--- config.mk ---
export PLATFORM = ihp-sg13g2
export DESIGN_NAME = rv32i_alu
export DESIGN_NICKNAME = d
export VERILOG_FILES = /design/src/rtl/rv32i_defs.sv /design/src/rtl/alu_shifter.sv /design/src/rtl/rv32i_alu.sv
export SDC_FILE = /design/constraint.sdc
export NUM_CORES = 1
export LEC_CHECK = 0
export ABC_AREA = 0
export BUFFER_PORTS_ARGS = -buffer_cell sg13g2_buf_2
export CORE_MARGIN = 17
export CORE_UTILIZATION = 30
export DETAILED_ROUTE_END_ITERATION = 8
export HOLD_SLACK_MARGIN = 0.12
export PLACE_DENSITY = 0.41
export SLEW_MARGIN = 20
export SYNTH_ARGS = -nofsm -noshare
export SYNTH_HDL_FRONTEND = slang
export SYNTH_SLANG_ARGS = --single-unit
--- constraint.sdc ---
create_clock -name clk -period 4.7 [get_ports clk]
set_input_delay 0.705 -clock clk [delete_from_list [all_inputs] [get_ports clk]]
set_output_delay 0.705 -clock clk [all_outputs]
set_load 0.02 [all_outputs]
--- src/rtl/rv32i_defs.sv ---
// Shared definitions for the RV32I execute-stage ALU: opcode encoding and
// bit positions of the {n, z, c, v} status flags.
package rv32i_defs;

   typedef enum logic [3:0] {
      SUM  = 4'd0,
      SUB  = 4'd1,
      AND  = 4'd2,
      OR   = 4'd3,
      XOR  = 4'd4,
      SLL  = 4'd5,
      SRL  = 4'd6,
      SRA  = 4'd7,
      SLT  = 4'd8,
      SLTU = 4'd9
   } alu_opcode;

   localparam int FLAG_N = 3;
   localparam int FLAG_Z = 2;
   localparam int FLAG_C = 1;
   localparam int FLAG_V = 0;

endpackage

--- src/rtl/alu_shifter.sv ---
// Barrel shifter for the ALU: all three shift flavours of operand a by a
// 5-bit amount, selected downstream by the opcode case.
module alu_shifter (
   input  logic [31:0] a,
   input  logic [4:0]  shamt,
   output logic [31:0] sll_res,
   output logic [31:0] srl_res,
   output logic [31:0] sra_res
);

   always_comb begin
      sll_res = a << shamt;
      srl_res = a >> shamt;
      sra_res = $signed(a) >>> shamt;
   end

endmodule

--- src/rtl/rv32i_alu.sv ---
// RV32I integer ALU: combinational result and NZCV status, plus a registered
// copy of the status for consumers in later cycles.
module rv32i_alu
   import rv32i_defs::*;
(
   input  logic        clk,
   input  logic        rst_n,
   input  logic [31:0] a,
   input  logic [31:0] b,
   input  alu_opcode   operation,
   output logic [31:0] result,
   output logic [3:0]  status,
   output logic [3:0]  status_q
);

   logic        sub_sel;
   logic [31:0] b_eff;
   logic [32:0] sum;
   logic        add_v;
   logic [31:0] sll_res;
   logic [31:0] srl_res;
   logic [31:0] sra_res;
   logic [31:0] result_d;
   logic        c_d;
   logic        v_d;
   logic [3:0]  status_d;

   alu_shifter u_shifter (
      .a       (a),
      .shamt   (b[4:0]),
      .sll_res (sll_res),
      .srl_res (srl_res),
      .sra_res (sra_res)
   );

   // One adder serves SUM, SUB and both compares; compares reuse the subtract.
   always_comb begin
      sub_sel = (operation == SUB) || (operation == SLT) || (operation == SLTU);
      b_eff   = sub_sel ? ~b : b;
      sum     = {1'b0, a} + {1'b0, b_eff} + {32'd0, sub_sel};
      add_v   = (a[31] == b_eff[31]) && (sum[31] != a[31]);
   end

   always_comb begin
      // NOTE: every output gets a default before the case so no path leaves it
      // unassigned, which would otherwise infer a latch.
      result_d = '0;
      c_d      = 1'b0;
      v_d      = 1'b0;
      case (operation)
         SUM, SUB: begin
            result_d = sum[31:0];
            c_d      = sum[32];
            v_d      = add_v;
         end
         AND:     result_d = a & b;
         OR:      result_d = a | b;
         XOR:     result_d = a ^ b;
         SLL:     result_d = sll_res;
         SRL:     result_d = srl_res;
         SRA:     result_d = sra_res;
         SLT:     result_d = {31'd0, sum[31] ^ add_v};
         SLTU:    result_d = {31'd0, ~sum[32]};
         default: result_d = '0;
      endcase

      status_d         = '0;
      status_d[FLAG_N] = result_d[31];
      status_d[FLAG_Z] = (result_d == '0);
      status_d[FLAG_C] = c_d;
      status_d[FLAG_V] = v_d;
   end

   assign result = result_d;
   assign status = status_d;

   // NOTE: sequential state uses non-blocking assignment so every flop samples
   // pre-edge values; the reset branch is asynchronous on rst_n.
   always_ff @(posedge clk or negedge rst_n) begin
      if (!rst_n) begin
         status_q <= '0;
      end else begin
         status_q <= status_d;
      end
   end

endmodule

==> Word-level counts from Yosys, hierarchy flattened <==
Index checks and enable logic that the tools add are counted.
{ "classes": {"n_eq_ne": 11, "n_addsub": 2, "n_bitwise": 6, "muxes": 4, "n_reduce_logical": 6, "n_shift": 3} }
{ "ops": {"columns": ["cell", "count"], "rows": [
  ["32-bit case mux with 9 select lines", 1],
  ["32-bit by 32-bit adder with 33-bit output", 1],
  ["33-bit by 1-bit adder with 33-bit output", 1],
  ["32-bit AND", 1],
  ["32-bit logical NOT", 1],
  ["32-bit two-way mux", 1],
  ["32-bit NOT", 1],
  ["32-bit OR", 1],
  ["32-bit by 5-bit << shifter with 32-bit output", 1],
  ["32-bit by 5-bit right shift with 32-bit output", 1],
  ["32-bit by 5-bit >>> shifter with 32-bit output", 1],
  ["32-bit XOR", 1],
  ["4-bit by 3-bit equality test with 1-bit output, second input constant", 4],
  ["4-bit by 2-bit equality test with 1-bit output, second input constant", 2],
  ["4-bit equality test, second input constant", 2],
  ["4-bit by 1-bit equality test with 1-bit output, second input constant", 1],
  ["4-bit logical NOT", 1],
  ["1-bit logical OR", 2],
  ["1-bit two-way mux", 2],
  ["2-bit OR reduction", 1],
  ["1-bit equality test", 1],
  ["1-bit logical AND", 1],
  ["1-bit inequality test", 1],
  ["1-bit NOT", 1],
  ["1-bit XOR", 1]
]} }
{ "totals": {"input_bits": 70, "elab_cells": 33, "register_bits": 4, "out_inout_bits": 40} }

==> Longest topological paths before layout <==
Gate-level depths: netlist (run 1).
{ "logic_depth": {"ltp_word": 11, "depth_mapped": 28, "depth_no_buf": 20} }

==> Modules after synthesis <==
Synthesis (run 1) repeated with hierarchy kept, for this count alone.
{ "hier_totals": {"cells_unflattened": 1496, "hier_area_um2": 16568.2} }
{ "modules_own_cells": {"columns": ["mod", "area_each_um2", "seq_area_each_um2", "instances", "cells_per_inst"], "rows": [
  ["rv32i_alu", 9586.5, 196.0, 1, 966],
  ["alu_shifter", 6981.7, 0.0, 1, 530]
]} }

==> Least setup slack after synthesis (run 1) <==
OpenSTA, ideal clock, no wires.
{ "synth_path": {"path_type": "input to output", "start": "in operation[3]", "end": "out status[2]", "arrival_ns": 3.919, "n_path_buf": 7, "path_slack_ns": 0.076, "required_time_ns": 3.995, "cell_stages": 27, "cell_sequence": "buf_8 > or2_1 > buf_8 > buf_8 > a221oi_1 > a22oi_1 > a22oi_1 > nand3_1 > or3_1 > buf_4 > and4_1 > nor4_2 > nand2_1 > a221oi_1 > o21ai_1 > a221oi_1 > buf_2 > nand2_2 > a221oi_1 > buf_2 > nand2_1 > a221oi_1 > buf_2 > xnor2_1 > o21ai_1 > or2_1 > nor4_2"} }
{ "synth_between": {"word_cells_on_any_way": 23, "cone_classes": "add/sub: 2; eq/ne: 11; mux: 2; bitwise: 2; reduce/logical: 6"} }
{ "synth_rtl": {"columns": ["element", "line_no", "text"], "rows": [
  ["start: declaration", "rv32i_alu.sv:10", "input alu_opcode operation,"],
  ["4-bit by 1-bit equality test with 1-bit output / 4-bit equality test (equally long branches)", "rv32i_alu.sv:38, rv32i_alu.sv:50", null],
  ["1-bit logical OR (2 in series)", "rv32i_alu.sv:38", "sub_sel = (operation == SUB) || (operation == SLT) || (operation == SLTU);"],
  ["32-bit two-way mux", "rv32i_alu.sv:39", "b_eff = sub_sel ? ~b : b;"],
  ["32-bit by 32-bit adder with 33-bit output", "rv32i_alu.sv:40", "sum = {1'b0, a} + {1'b0, b_eff} + {32'd0, sub_sel};"],
  ["33-bit by 1-bit adder with 33-bit output", "rv32i_alu.sv:40", null],
  ["32-bit case mux with 9 select lines *", "rv32i_alu.sv:50", "case (operation)"],
  ["named net result[31]", "rv32i_alu.sv:11", "output logic [31:0] result,"],
  ["32-bit logical NOT *", "rv32i_alu.sv:69", "status_d[FLAG_Z] = (result_d == '0);"],
  ["end: declaration", "rv32i_alu.sv:12", "output logic [3:0] status,"]
]} }
Mark *: on every way through the listed nets, which the timed path passes. The rest lies on a longest branch.

==> Final worst setup path (run 1) <==
{ "layout_path": {"start": "in operation[2]", "end": "out status[2]"} }
{ "layout_between": {"elab_chain_cells": 11, "word_cells_on_any_way": 23, "cone_classes": "add/sub: 2; eq/ne: 11; mux: 2; bitwise: 2; reduce/logical: 6"} }
{ "layout_rtl": {"columns": ["element", "line_no", "text"], "rows": [
  ["4-bit by 1-bit equality test with 1-bit output / 4-bit equality test (equally long branches)", "rv32i_alu.sv:38, rv32i_alu.sv:50", null],
  ["1-bit logical OR (2 in series)", "rv32i_alu.sv:38", null],
  ["32-bit two-way mux", "rv32i_alu.sv:39", null],
  ["32-bit by 32-bit adder with 33-bit output", "rv32i_alu.sv:40", null],
  ["33-bit by 1-bit adder with 33-bit output", "rv32i_alu.sv:40", null],
  ["1-bit inequality test", "rv32i_alu.sv:41", "add_v = (a[31] == b_eff[31]) && (sum[31] != a[31]);"],
  ["1-bit logical AND", "rv32i_alu.sv:41", null],
  ["1-bit XOR", "rv32i_alu.sv:62", "SLT: result_d = {31'd0, sum[31] ^ add_v};"],
  ["32-bit case mux with 9 select lines *", "rv32i_alu.sv:50", null],
  ["32-bit logical NOT *", "rv32i_alu.sv:69", null]
]} }
Every way passes the cells marked *; elsewhere a longest branch is shown, timed or not.

==> results.md, run 1 <==
- Root Buffer: buf_8
- Total Power: around 1000 uW
- VDD IR-drop max: between 1 and 1.5 mV
- Routed WL: 56900 um
- CORE AREA: 0.0507 sq mm
- Max reg flops: 4
- Power Density: 52.4 mW/mm^2
- Final GP Congestion: around 0.53
- Max-slew violations: 0
- CTS buffer count: 3
- Vias: 12300
- Largest net degree at the start of global routing: 9
- CP most frequent cell: buf_2
- Total gr overflow: 0
- Starting density of the core: 30.8%
- CTS tree: done
- Tap cells: 0
- Startpoint types: primary input
- Ant diodes: 0
- Synth top area cells: o21ai_1 (12%), mux2_1 (11%), a21oi_1 (9.8%), xnor2_1 (8.1%), nand2_1 (7.9%)
- Top cell type's share of synthesized area: 11.6%
- WHS: 0.785 ns
- Slowest CP cell: or3_1
- Worst-path clk slew: 0.02 ns
- Crit end category: primary output
- Residual DRC: 0
- Maximum clock path buffer count: 2
- Pre-Repair DR Iteration Count: 5
- Fill cells: 3607
- Chip Width: 262 um
- Area Growth Syn to Fin: 22.0%
- Syn. warnings: 1
- Tmin final: 5.03 ns
- CP max FO: 4
- Setup TNS Final: -0.983 ns
- Vias per cell: 6.35
- Synthesized flop and latch total: 4
- Unrepaired setup endpoints after global routing: yes
- Most numerous cell in the Yosys netlist: o21ai_1
- Final Hold Viols: 0
- Die area: 0.0687 sq mm
- Global Route Usage Sum: 10.5%
- Post-synth top cells: o21ai_1 (200), nand2_1 (169), a21oi_1 (168)
- Slew headroom: 77.5%
- Share of layout cells above drive strength 1: 10.7%
- Row count: 59
- CP peak stage delay: ~0.2 ns
- Worst hold path class: in2async
- Nets@finish: 2006
- Mean post-synth cell area: around 10 sq um
- DP HPWL: 48700 um
- Fin crit share: 107%
- Mapped Cells: 1554
- Die Y: 262 um
- Leak: between 2000 and 2500 nW
- Max-fanout violation count: 0
- Avg WL per Cell: 29.4 um
- Final setup violation count: 6
- Outcome: complete, but fails checks
- Critical path class: in2out
- CTS sink count: 4
- Mapped cell area: 0.0156 sq mm
- CTS H-Tree Depth: 1
- Buffers on Ports: 109
- First-pass GRT wire length: 84100 um
- ANT nets after route: 0
- Violated checks: negative setup slack
- Biggest register: status_q
- Post-synthesis sequential area ratio: 1.26%
- Final WS setup: -0.335 ns
- Peak Freq: 199 MHz
- Post-synth net total: approximately 1600
- IO Pins: 110
- Top FF cell, synth: dfrbpq_1
- Largest registers: status_q x4
- Endpoint arrival time on the critical path: between 4 and 5 ns
- WP data required: 3.99 ns
- Largest area contributor in the netlist: o21ai_1
- CTS Hold Buffers Added: 0
- Antenna violations before repair: 0
- Number of global-route vias before repair: 12000
- MaxCap Viol Count: 0
- Worst slew pin tran: 0.563 ns
- Starting DRT DRC Count: about 810
- Synth cell types: 34
metrics by stage:
stage	utilization, %	area [sq um]	std cells	setup slack [ns]
final	37.5	19000	1934	-0.335
after floorplan	-	15600	1554	0.0755
after CTS	37.0	18800	1922	-0.153
after global placement	35.6	18100	1874	-0.375
after detailed placement	35.6	18100	1874	-0.394
after global routing	37.5	19000	1934	-0.611
path summary, 6_finish.rpt:
path | start | end | slack, ns | depth (start not counted)
max in group asynchronous | rst_n | status_q[3]$_DFF_PN0_ | 3.89 | 1
worst max-delay path | operation[2] | status[2] | -0.33 | 32
worst min-delay path | rst_n | status_q[1]$_DFF_PN0_ | 0.79 | 1
min in group clk | b[30] | status_q[1]$_DFF_PN0_ | 1.06 | 7
kinds of logic (layout without fill, tap and decap cells):
family	count (synthesis)	after routing	synth area share (%)
XOR/XNOR	98	98	9.12
multiplexers	103	103	12.6
AND/OR/NAND/NOR	620	620	34.0
buffers and inverters	252	632	12.8
flip-flops	4	4	1.26
AO/OA/AOI/OAI	477	477	30.2
routing by layer:
metal   track usage [%]  vias to the layer above  part of all wire [%]  routed length (um)
Metal1                -                     6158                     -                   -
Metal5                0                        -                 0.040                  23
Metal3             17.5                      396                    46               26400
Metal2             24.9                     5724                    48               27400
Metal4           0.0878                        4                   5.3                3020
layout make-up:
| type | count | area (sq um) | share of cell area (%) |
|---|---|---|---|
| Sequential cell | 4 | 196 | 1.03 |
| Multi-Input combinational cell | 1298 | 13500 | 71.1 |
| Inverter | 45 | 245 | 1.29 |
| Clock buffer | 3 | 70.8 | 0.372 |
| Timing Repair Buffer | 584 | 5000 | 26.2 |
power breakdown:
part	internal [mW]	switching, mW
combinational	0.378	0.510
clock	0.0467	0.0128
sequential	0.0480	0.000209
total	0.473	0.523
critical path: cells and delay by family:
family / cells / cell delay [ns]
AO/OA/AOI/OAI: 11 / 1.18
XOR/XNOR: 1 / 0.10
buffers and inverters: 12 / 1.32
AND/OR/NAND/NOR: 8 / 1.02
placed cells by master (no fill, tap or decap), drive strengths merged, types with 28 or more instances in the layout:
cell / netlist / final
buf: 207 / 587
o21ai: 200 / 200
nand2: 170 / 170
a21oi: 169 / 169
nor2: 166 / 166
mux2: 98 / 98
xnor2: 87 / 87
nand3: 79 / 79
nor3: 47 / 47
inv: 45 / 45
a22oi: 40 / 40
a221oi: 37 / 37
a21o: 31 / 31
nand2b: 28 / 28
what timing repair did:
item                       CTS  global route
pin swaps                   28            39
gates cloned                 0             0
setup buffers               47            20
setup endpoints to repair    8            10
gates resized for setup     33            34
(Power assumes the default switching activity.)
==> run 2, diff against run 1 <==
--- a/config.mk
+++ b/config.mk
@@ -5,13 +5,14 @@
 export SDC_FILE = /design/constraint.sdc
 export NUM_CORES = 1
 export LEC_CHECK = 0
-export ABC_AREA = 0
 export BUFFER_PORTS_ARGS = -buffer_cell sg13g2_buf_2
-export CORE_MARGIN = 17
+export CELL_PAD_IN_SITES_DETAIL_PLACEMENT = 0
+export CELL_PAD_IN_SITES_GLOBAL_PLACEMENT = 1
+export CORE_MARGIN = 35
 export CORE_UTILIZATION = 30
 export DETAILED_ROUTE_END_ITERATION = 8
 export HOLD_SLACK_MARGIN = 0.12
-export PLACE_DENSITY = 0.41
+export PLACE_DENSITY = 0.54
 export SLEW_MARGIN = 20
 export SYNTH_ARGS = -nofsm -noshare
 export SYNTH_HDL_FRONTEND = slang
==> results.md, run 2 (synthesis gave the netlist of run 1 again) <==
- Outcome: complete, but fails checks
- Violated checks: negative setup slack
- Worst-path clk slew: 0.02 ns (about the same)
- Peak Freq: 203 MHz (+2.4%)
- Most crowded layer after global routing: Metal2
- WP data required: 3.99 ns (about the same)
- Antenna violations before repair: 0 (unchanged)
- Worst hold path class: in2async
- Leak: 2060 nW (+2.0%)
- Startpoint types: primary input
- Vias per cell: 6.44 (+1.3%)
- Nets@finish: 1950 (-2.8%)
- Die Y: 298 um (+14%)
- Slowest CP cell: nor4_2
- VDD IR-drop max: 0.723 mV (-33%)
- # placed instances: 1850 (-1.3%)
- Commonest non-fill, non-tap cells in the layout: buf_1 (366), o21ai_1 (200), nand2_1 (166)
- Total Power: 977 uW (-2.1%)
- Biggest register: status_q
- ANT nets after route: 0 (unchanged)
- Residual DRC: 0 (unchanged)
- CP peak stage delay: 0.22 ns (+0.02 ns)
- CTS tree: done
- Pre-Repair DR Iteration Count: 5 (unchanged)
- CORE AREA: 0.0508 sq mm (+0.21%)
- IO Pins: 110 (unchanged)
- CP max FO: 8 (+4)
- Routed WL: 57800 um (+1.6%)
- Area Growth Syn to Fin: 18.0%
- Total net switching power: 516 uW (-1.2%)
- Chip Width: 298 um (+14%)
- Critical path class: in2out
- Fill cells: 3641 (+0.94%)
- Combinational power share: 88.9% (about the same)
- Internal: 459 uW (-3.0%)
- Metal4 Use GR: 0% (-0.088 points)
- CP most frequent cell: buf_2
- Die area: 0.0888 sq mm (+29%)
- DP HPWL: 50500 um (+3.6%)
- CTS buffer count: 3 (unchanged)
- Fin crit share: 105% (-2.5 points)
- Slew headroom: 75.7% (-1.8 points)
- CTS H-Tree Depth: 1 (unchanged)
- Final setup violation count: 6 (unchanged)
- Power Density: 53.1 mW/mm^2 (+1.2%)
- Metal2 wire length: 27600 um (+0.71%)
- Final WS setup: -0.217 ns (+0.118 ns)
- Post-Layout Cell Count: 1878 (-2.9%)
- Number of global-route vias before repair: 12000 (-0.15%)
- Sequential share of power: 4.9% (about the same)
- Row count: 59 (unchanged)
- Metal2 Usage GRT: 18.8% (-6.2 points)
- WHS: 0.792 ns (+0.00715 ns)
- CTS Hold Buffers Added: 0 (unchanged)
- Buffers on Ports: 109 (unchanged)
- CTS sink count: 4 (unchanged)
- Max-slew violations: 0 (unchanged)
- WP buf/inv: 9 (-3)
- Metal3 routed WL: 27600 um (+4.6%)
- Clock share of power: 6.2% (about the same)
- CP startpoint: operation[2]
- Root Buffer: buf_8
- Metal3 Use GR: 14.1% (-3.4 points)
- Max-fanout violation count: 0 (unchanged)
- Crit end category: primary output
- Largest registers: status_q x4
- Endpoint arrival time on the critical path: 4.21 ns (-0.12 ns)
- Metal4 routed WL: 2440 um (-19%)
- Tmin final: 4.92 ns (-0.118 ns)
- Avg WL per Cell: 30.8 um (+4.6%)
- Share of layout cells above drive strength 1: 10.0% (-0.64 points)
- Final GP Congestion: 0.534 (+1.6%)
- MaxCap Viol Count: 0 (unchanged)
- Starting DRT DRC Count: 905 (+11%)
- Largest net degree at the start of global routing: 9 (unchanged)
- First-pass GRT wire length: 84900 um (+0.90%)
- Max reg flops: 4 (unchanged)
- Maximum clock path buffer count: 2 (unchanged)
- Global Route Usage Sum: 8.12% (-2.3 points)
- Commonest non-fill, non-tap cell in the layout: buf_1
- Worst slew pin tran: 0.609 ns (+0.0457 ns)
- Ant diodes: 0 (unchanged)
- CP delay by family, top: simple AND/OR/NAND/NOR gates
- Unrepaired setup endpoints after global routing: yes
- Switching part of the total: 52.8% (+0.44 points)
- Starting density of the core: 30.7% (-0.065 points)
- Final Hold Viols: 0 (unchanged)
- Vias: 12100 (-1.6%)
- Total gr overflow: 0 (unchanged)
- Tap cells: 0 (unchanged)
==> run 2: what timing repair did <==
item | in CTS | in global routing
setup endpoints to repair | 6 | 10
setup buffers | 19 | 13
pin swaps | 12 | 14
gates resized for setup | 19 | 24
==> run 2: final timing paths <==
path                                    endpoint  cells past startpoint  slack [ns]
min in group clk           status_q[1]$_DFF_PN0_                      7        1.05
setup / recovery                       status[2]                     29       -0.22
max in group asynchronous  status_q[2]$_DFF_PN0_                      1        3.89
hold / removal             status_q[1]$_DFF_PN0_                      1        0.79
==> run 2: metal layers <==
metal | vias up | share of wire [%]
Metal2 | 5665 | 48
Metal3 | 362 | 48
Metal1 | 6049 | -
Metal4 | 11 | 4.2
Metal5 | - | 0.17
==> run 2: area by class of cell <==
cell class | count | area (sq um) | area share, %
inverter | 45 | 245 | 1.33
clock buffer | 3 | 70.8 | 0.384
timing repair buffer | 528 | 4420 | 24.0
multi-input combinational | 1298 | 13500 | 73.2
sequential | 4 | 196 | 1.06
==> run 2: through the flow <==
stage               util (%)  setup slack (ns)  setup TNS, ns  area, sq um
floorplan                  -            0.0755              0        15600
global placement        35.1            -0.283         -0.805        17900
detailed placement      35.1            -0.310         -0.962        17900
CTS                     35.8            -0.198         -0.465        18200
global route            36.2            -0.499          -2.42        18400
finish                  36.2            -0.217         -0.619        18400
==> run 2: power groups by stage <==
stage	combinational (mW)	sequential [mW]	clock (mW)
3_5_place_dp	0.831	0.0485	0
2_1_floorplan	0.543	0.0494	0
3_3_place_gp	0.829	0.0485	0
5_1_grt	0.951	0.0483	0.0602
4_1_cts	0.847	0.0483	0.0589
6_report	0.869	0.0482	0.0602
==> run 3, diff against run 2 <==
--- a/config.mk
+++ b/config.mk
@@ -9,10 +9,10 @@
 export CELL_PAD_IN_SITES_DETAIL_PLACEMENT = 0
 export CELL_PAD_IN_SITES_GLOBAL_PLACEMENT = 1
 export CORE_MARGIN = 35
-export CORE_UTILIZATION = 30
+export CORE_UTILIZATION = 42
 export DETAILED_ROUTE_END_ITERATION = 8
 export HOLD_SLACK_MARGIN = 0.12
-export PLACE_DENSITY = 0.54
+export PLACE_DENSITY = 0.73
 export SLEW_MARGIN = 20
 export SYNTH_ARGS = -nofsm -noshare
 export SYNTH_HDL_FRONTEND = slang
==> results.md, run 3 (synthesis gave the netlist of run 1 again) <==
- Most crowded layer after global routing: Metal2
- Biggest register: status_q
- Area Growth Syn to Fin: 18.8%
- Metal2 Usage GRT: 22.9% (+4.1 points)
- Root Buffer: buf_8
- IO Pins: 110 (unchanged)
- CP peak stage delay: 0.23 ns (about the same)
- CTS tree: done
- Largest registers: status_q x4
- Startpoint types: primary input
- Row count: 50 (-15%)
- Final core occ: 51.0% (+15 points)
- Vias: 12400 (+2.4%)
- Final GP Congestion: 0.602 (+13%)
- Peak Freq: 200 MHz (-1.5%)
- Commonest non-fill, non-tap cells in the layout: buf_1 (339), o21ai_1 (200), nand2_1 (165)
- Fin crit share: 106% (+1.6 points)
- Setup TNS Final: -0.806 ns (-0.187 ns)
- CORE AREA: 0.0364 sq mm (-28%)
- DP HPWL: 45500 um (-9.9%)
- Metal4 Use GR: 0.357% (+0.36 points)
- ANT nets after route: 0 (unchanged)
- Ant diodes: 0 (unchanged)
- CTS sink count: 4 (unchanged)
- Die Y: 263 um (-12%)
- Nets@finish: 1927 (-1.2%)
- Tmin final: 4.99 ns (+0.0746 ns)
- Buffers on Ports: 109 (unchanged)
- Final WS setup: -0.292 ns (-0.0746 ns)
- Number of global-route vias before repair: 11600 (-2.6%)
- Leak: 1180 nW (-43%)
- Vias per cell: 6.67 (+3.6%)
- Tap cells: 0 (unchanged)
- Outcome: complete, but fails checks
- Largest net degree at the start of global routing: 9 (unchanged)
- Critical path class: in2out
- # placed instances: 1796 (-2.9%)
- Crit end category: primary output
- Antenna violations before repair: 0 (unchanged)
- CTS Hold Buffers Added: 0 (unchanged)
- Fill cells: 2391 (-34%)
- Violated checks: negative setup slack
- Area of the multi-input gates: 0.0136 sq mm (+0.58%)
- Max-slew violations: 0 (unchanged)
- Metal3 Use GR: 16.2% (+2.1 points)
- Maximum clock path buffer count: 2 (unchanged)
- Pre-Repair DR Iteration Count: 4 (-1)
- WP data required: 3.99 ns (about the same)
- Avg WL per Cell: 29.0 um (-5.9%)
- CP startpoint: operation[2]
- Commonest non-fill, non-tap cell in the layout: buf_1
- CTS H-Tree Depth: 1 (unchanged)
- VDD IR-drop max: 2.32 mV (+220%)
- Starting density of the core: 42.9% (+12 points)
- Slowest CP cell: a221oi_1
- Share of layout cells above drive strength 1: 10.9% (+0.93 points)
- MaxCap Viol Count: 0 (unchanged)
- Total gr overflow: 0 (unchanged)
- Final setup violation count: 5 (-1)
- Endpoint arrival time on the critical path: 4.29 ns (+0.08 ns)
- Unrepaired setup endpoints after global routing: yes
- Max-fanout violation count: 0 (unchanged)
- Die area: 0.0690 sq mm (-22%)
- Global Route Usage Sum: 9.70% (+1.6 points)
- Worst slew pin tran: 0.711 ns (+0.102 ns)
- Post-Layout Cell Count: 1855 (-1.2%)
- Register area: 196 sq um (unchanged)
- Final Hold Viols: 0 (unchanged)
- Chip Width: 263 um (-12%)
- Starting DRT DRC Count: 1058 (+17%)
- Power Density: 52.6 mW/mm^2 (-0.81%)
- Slew headroom: 71.6% (-4.1 points)
- Worst hold path class: in2async
- Worst-path clk slew: 0.02 ns (about the same)
- Max reg flops: 4 (unchanged)
- CTS buffer count: 3 (unchanged)
- Residual DRC: 0 (unchanged)
- First-pass GRT wire length: 80100 um (-5.7%)
- Routed WL: 53700 um (-7.1%)
- CP max FO: 5 (-3)
## run 3: where the power goes
part           switching, mW  total [mW]  internal [mW]
registers           0.000175      0.0482         0.0480
clock network         0.0119      0.0595         0.0466
logic                  0.499       0.868          0.369
total                  0.511       0.976          0.464
## run 3: through the flow
| step | total power [mW] | instance area [sq um] | hold slack, ns | setup WS, ns |
|---|---|---|---|---|
| after detailed placement | 0.849 | 17500 | 0.904 | -0.434 |
| after global placement | 0.841 | 17500 | 0.903 | -0.351 |
| after floorplan | 0.592 | 15600 | 0.802 | 0.0755 |
| after global routing | 1.05 | 18500 | 0.792 | -0.569 |
| after CTS | 0.933 | 18100 | 0.782 | -0.242 |
| final | 0.976 | 18500 | 0.783 | -0.292 |
## run 3: timing repair
action | CTS | global route
pin swaps | 23 | 41
gates resized for setup | 18 | 52
cloned | 0 | 0
endpoints found under the setup margin | 7 | 10
setup buffers | 46 | 22
## run 3: area by class of cell
cell class                      count  share of cell area, %
Sequential cell                     4                   1.06
Clock buffer                        3                  0.382
Timing Repair Buffer              505                   24.1
Inverter                           45                   1.32
Multi-Input combinational cell   1298                   73.2
## run 3: final timing paths
kind / end / slack [ns] / cells after the start
max: status[2] / -0.29 / 29
min: status_q[0]$_DFF_PN0_ / 0.78 / 1
max in group asynchronous: status_q[3]$_DFF_PN0_ / 3.90 / 1
min in group clk: status_q[1]$_DFF_PN0_ / 1.06 / 6
## run 3: critical path, delay by kind of cell
kind	cells	cell delay, ns
buffers and inverters	9	0.98
xor gates and xnor gates	1	0.10
AOI/OAI and AO/OA	10	1.25
and+or+nand+nor	9	1.27
## run 3: per-layer routing
| metal | part of all wire (%) | wire (um) |
|---|---|---|
| Metal3 | 46 | 24800 |
| Metal5 | 0.14 | 73 |
| Metal2 | 46 | 24800 |
| Metal4 | 7.4 | 3950 |
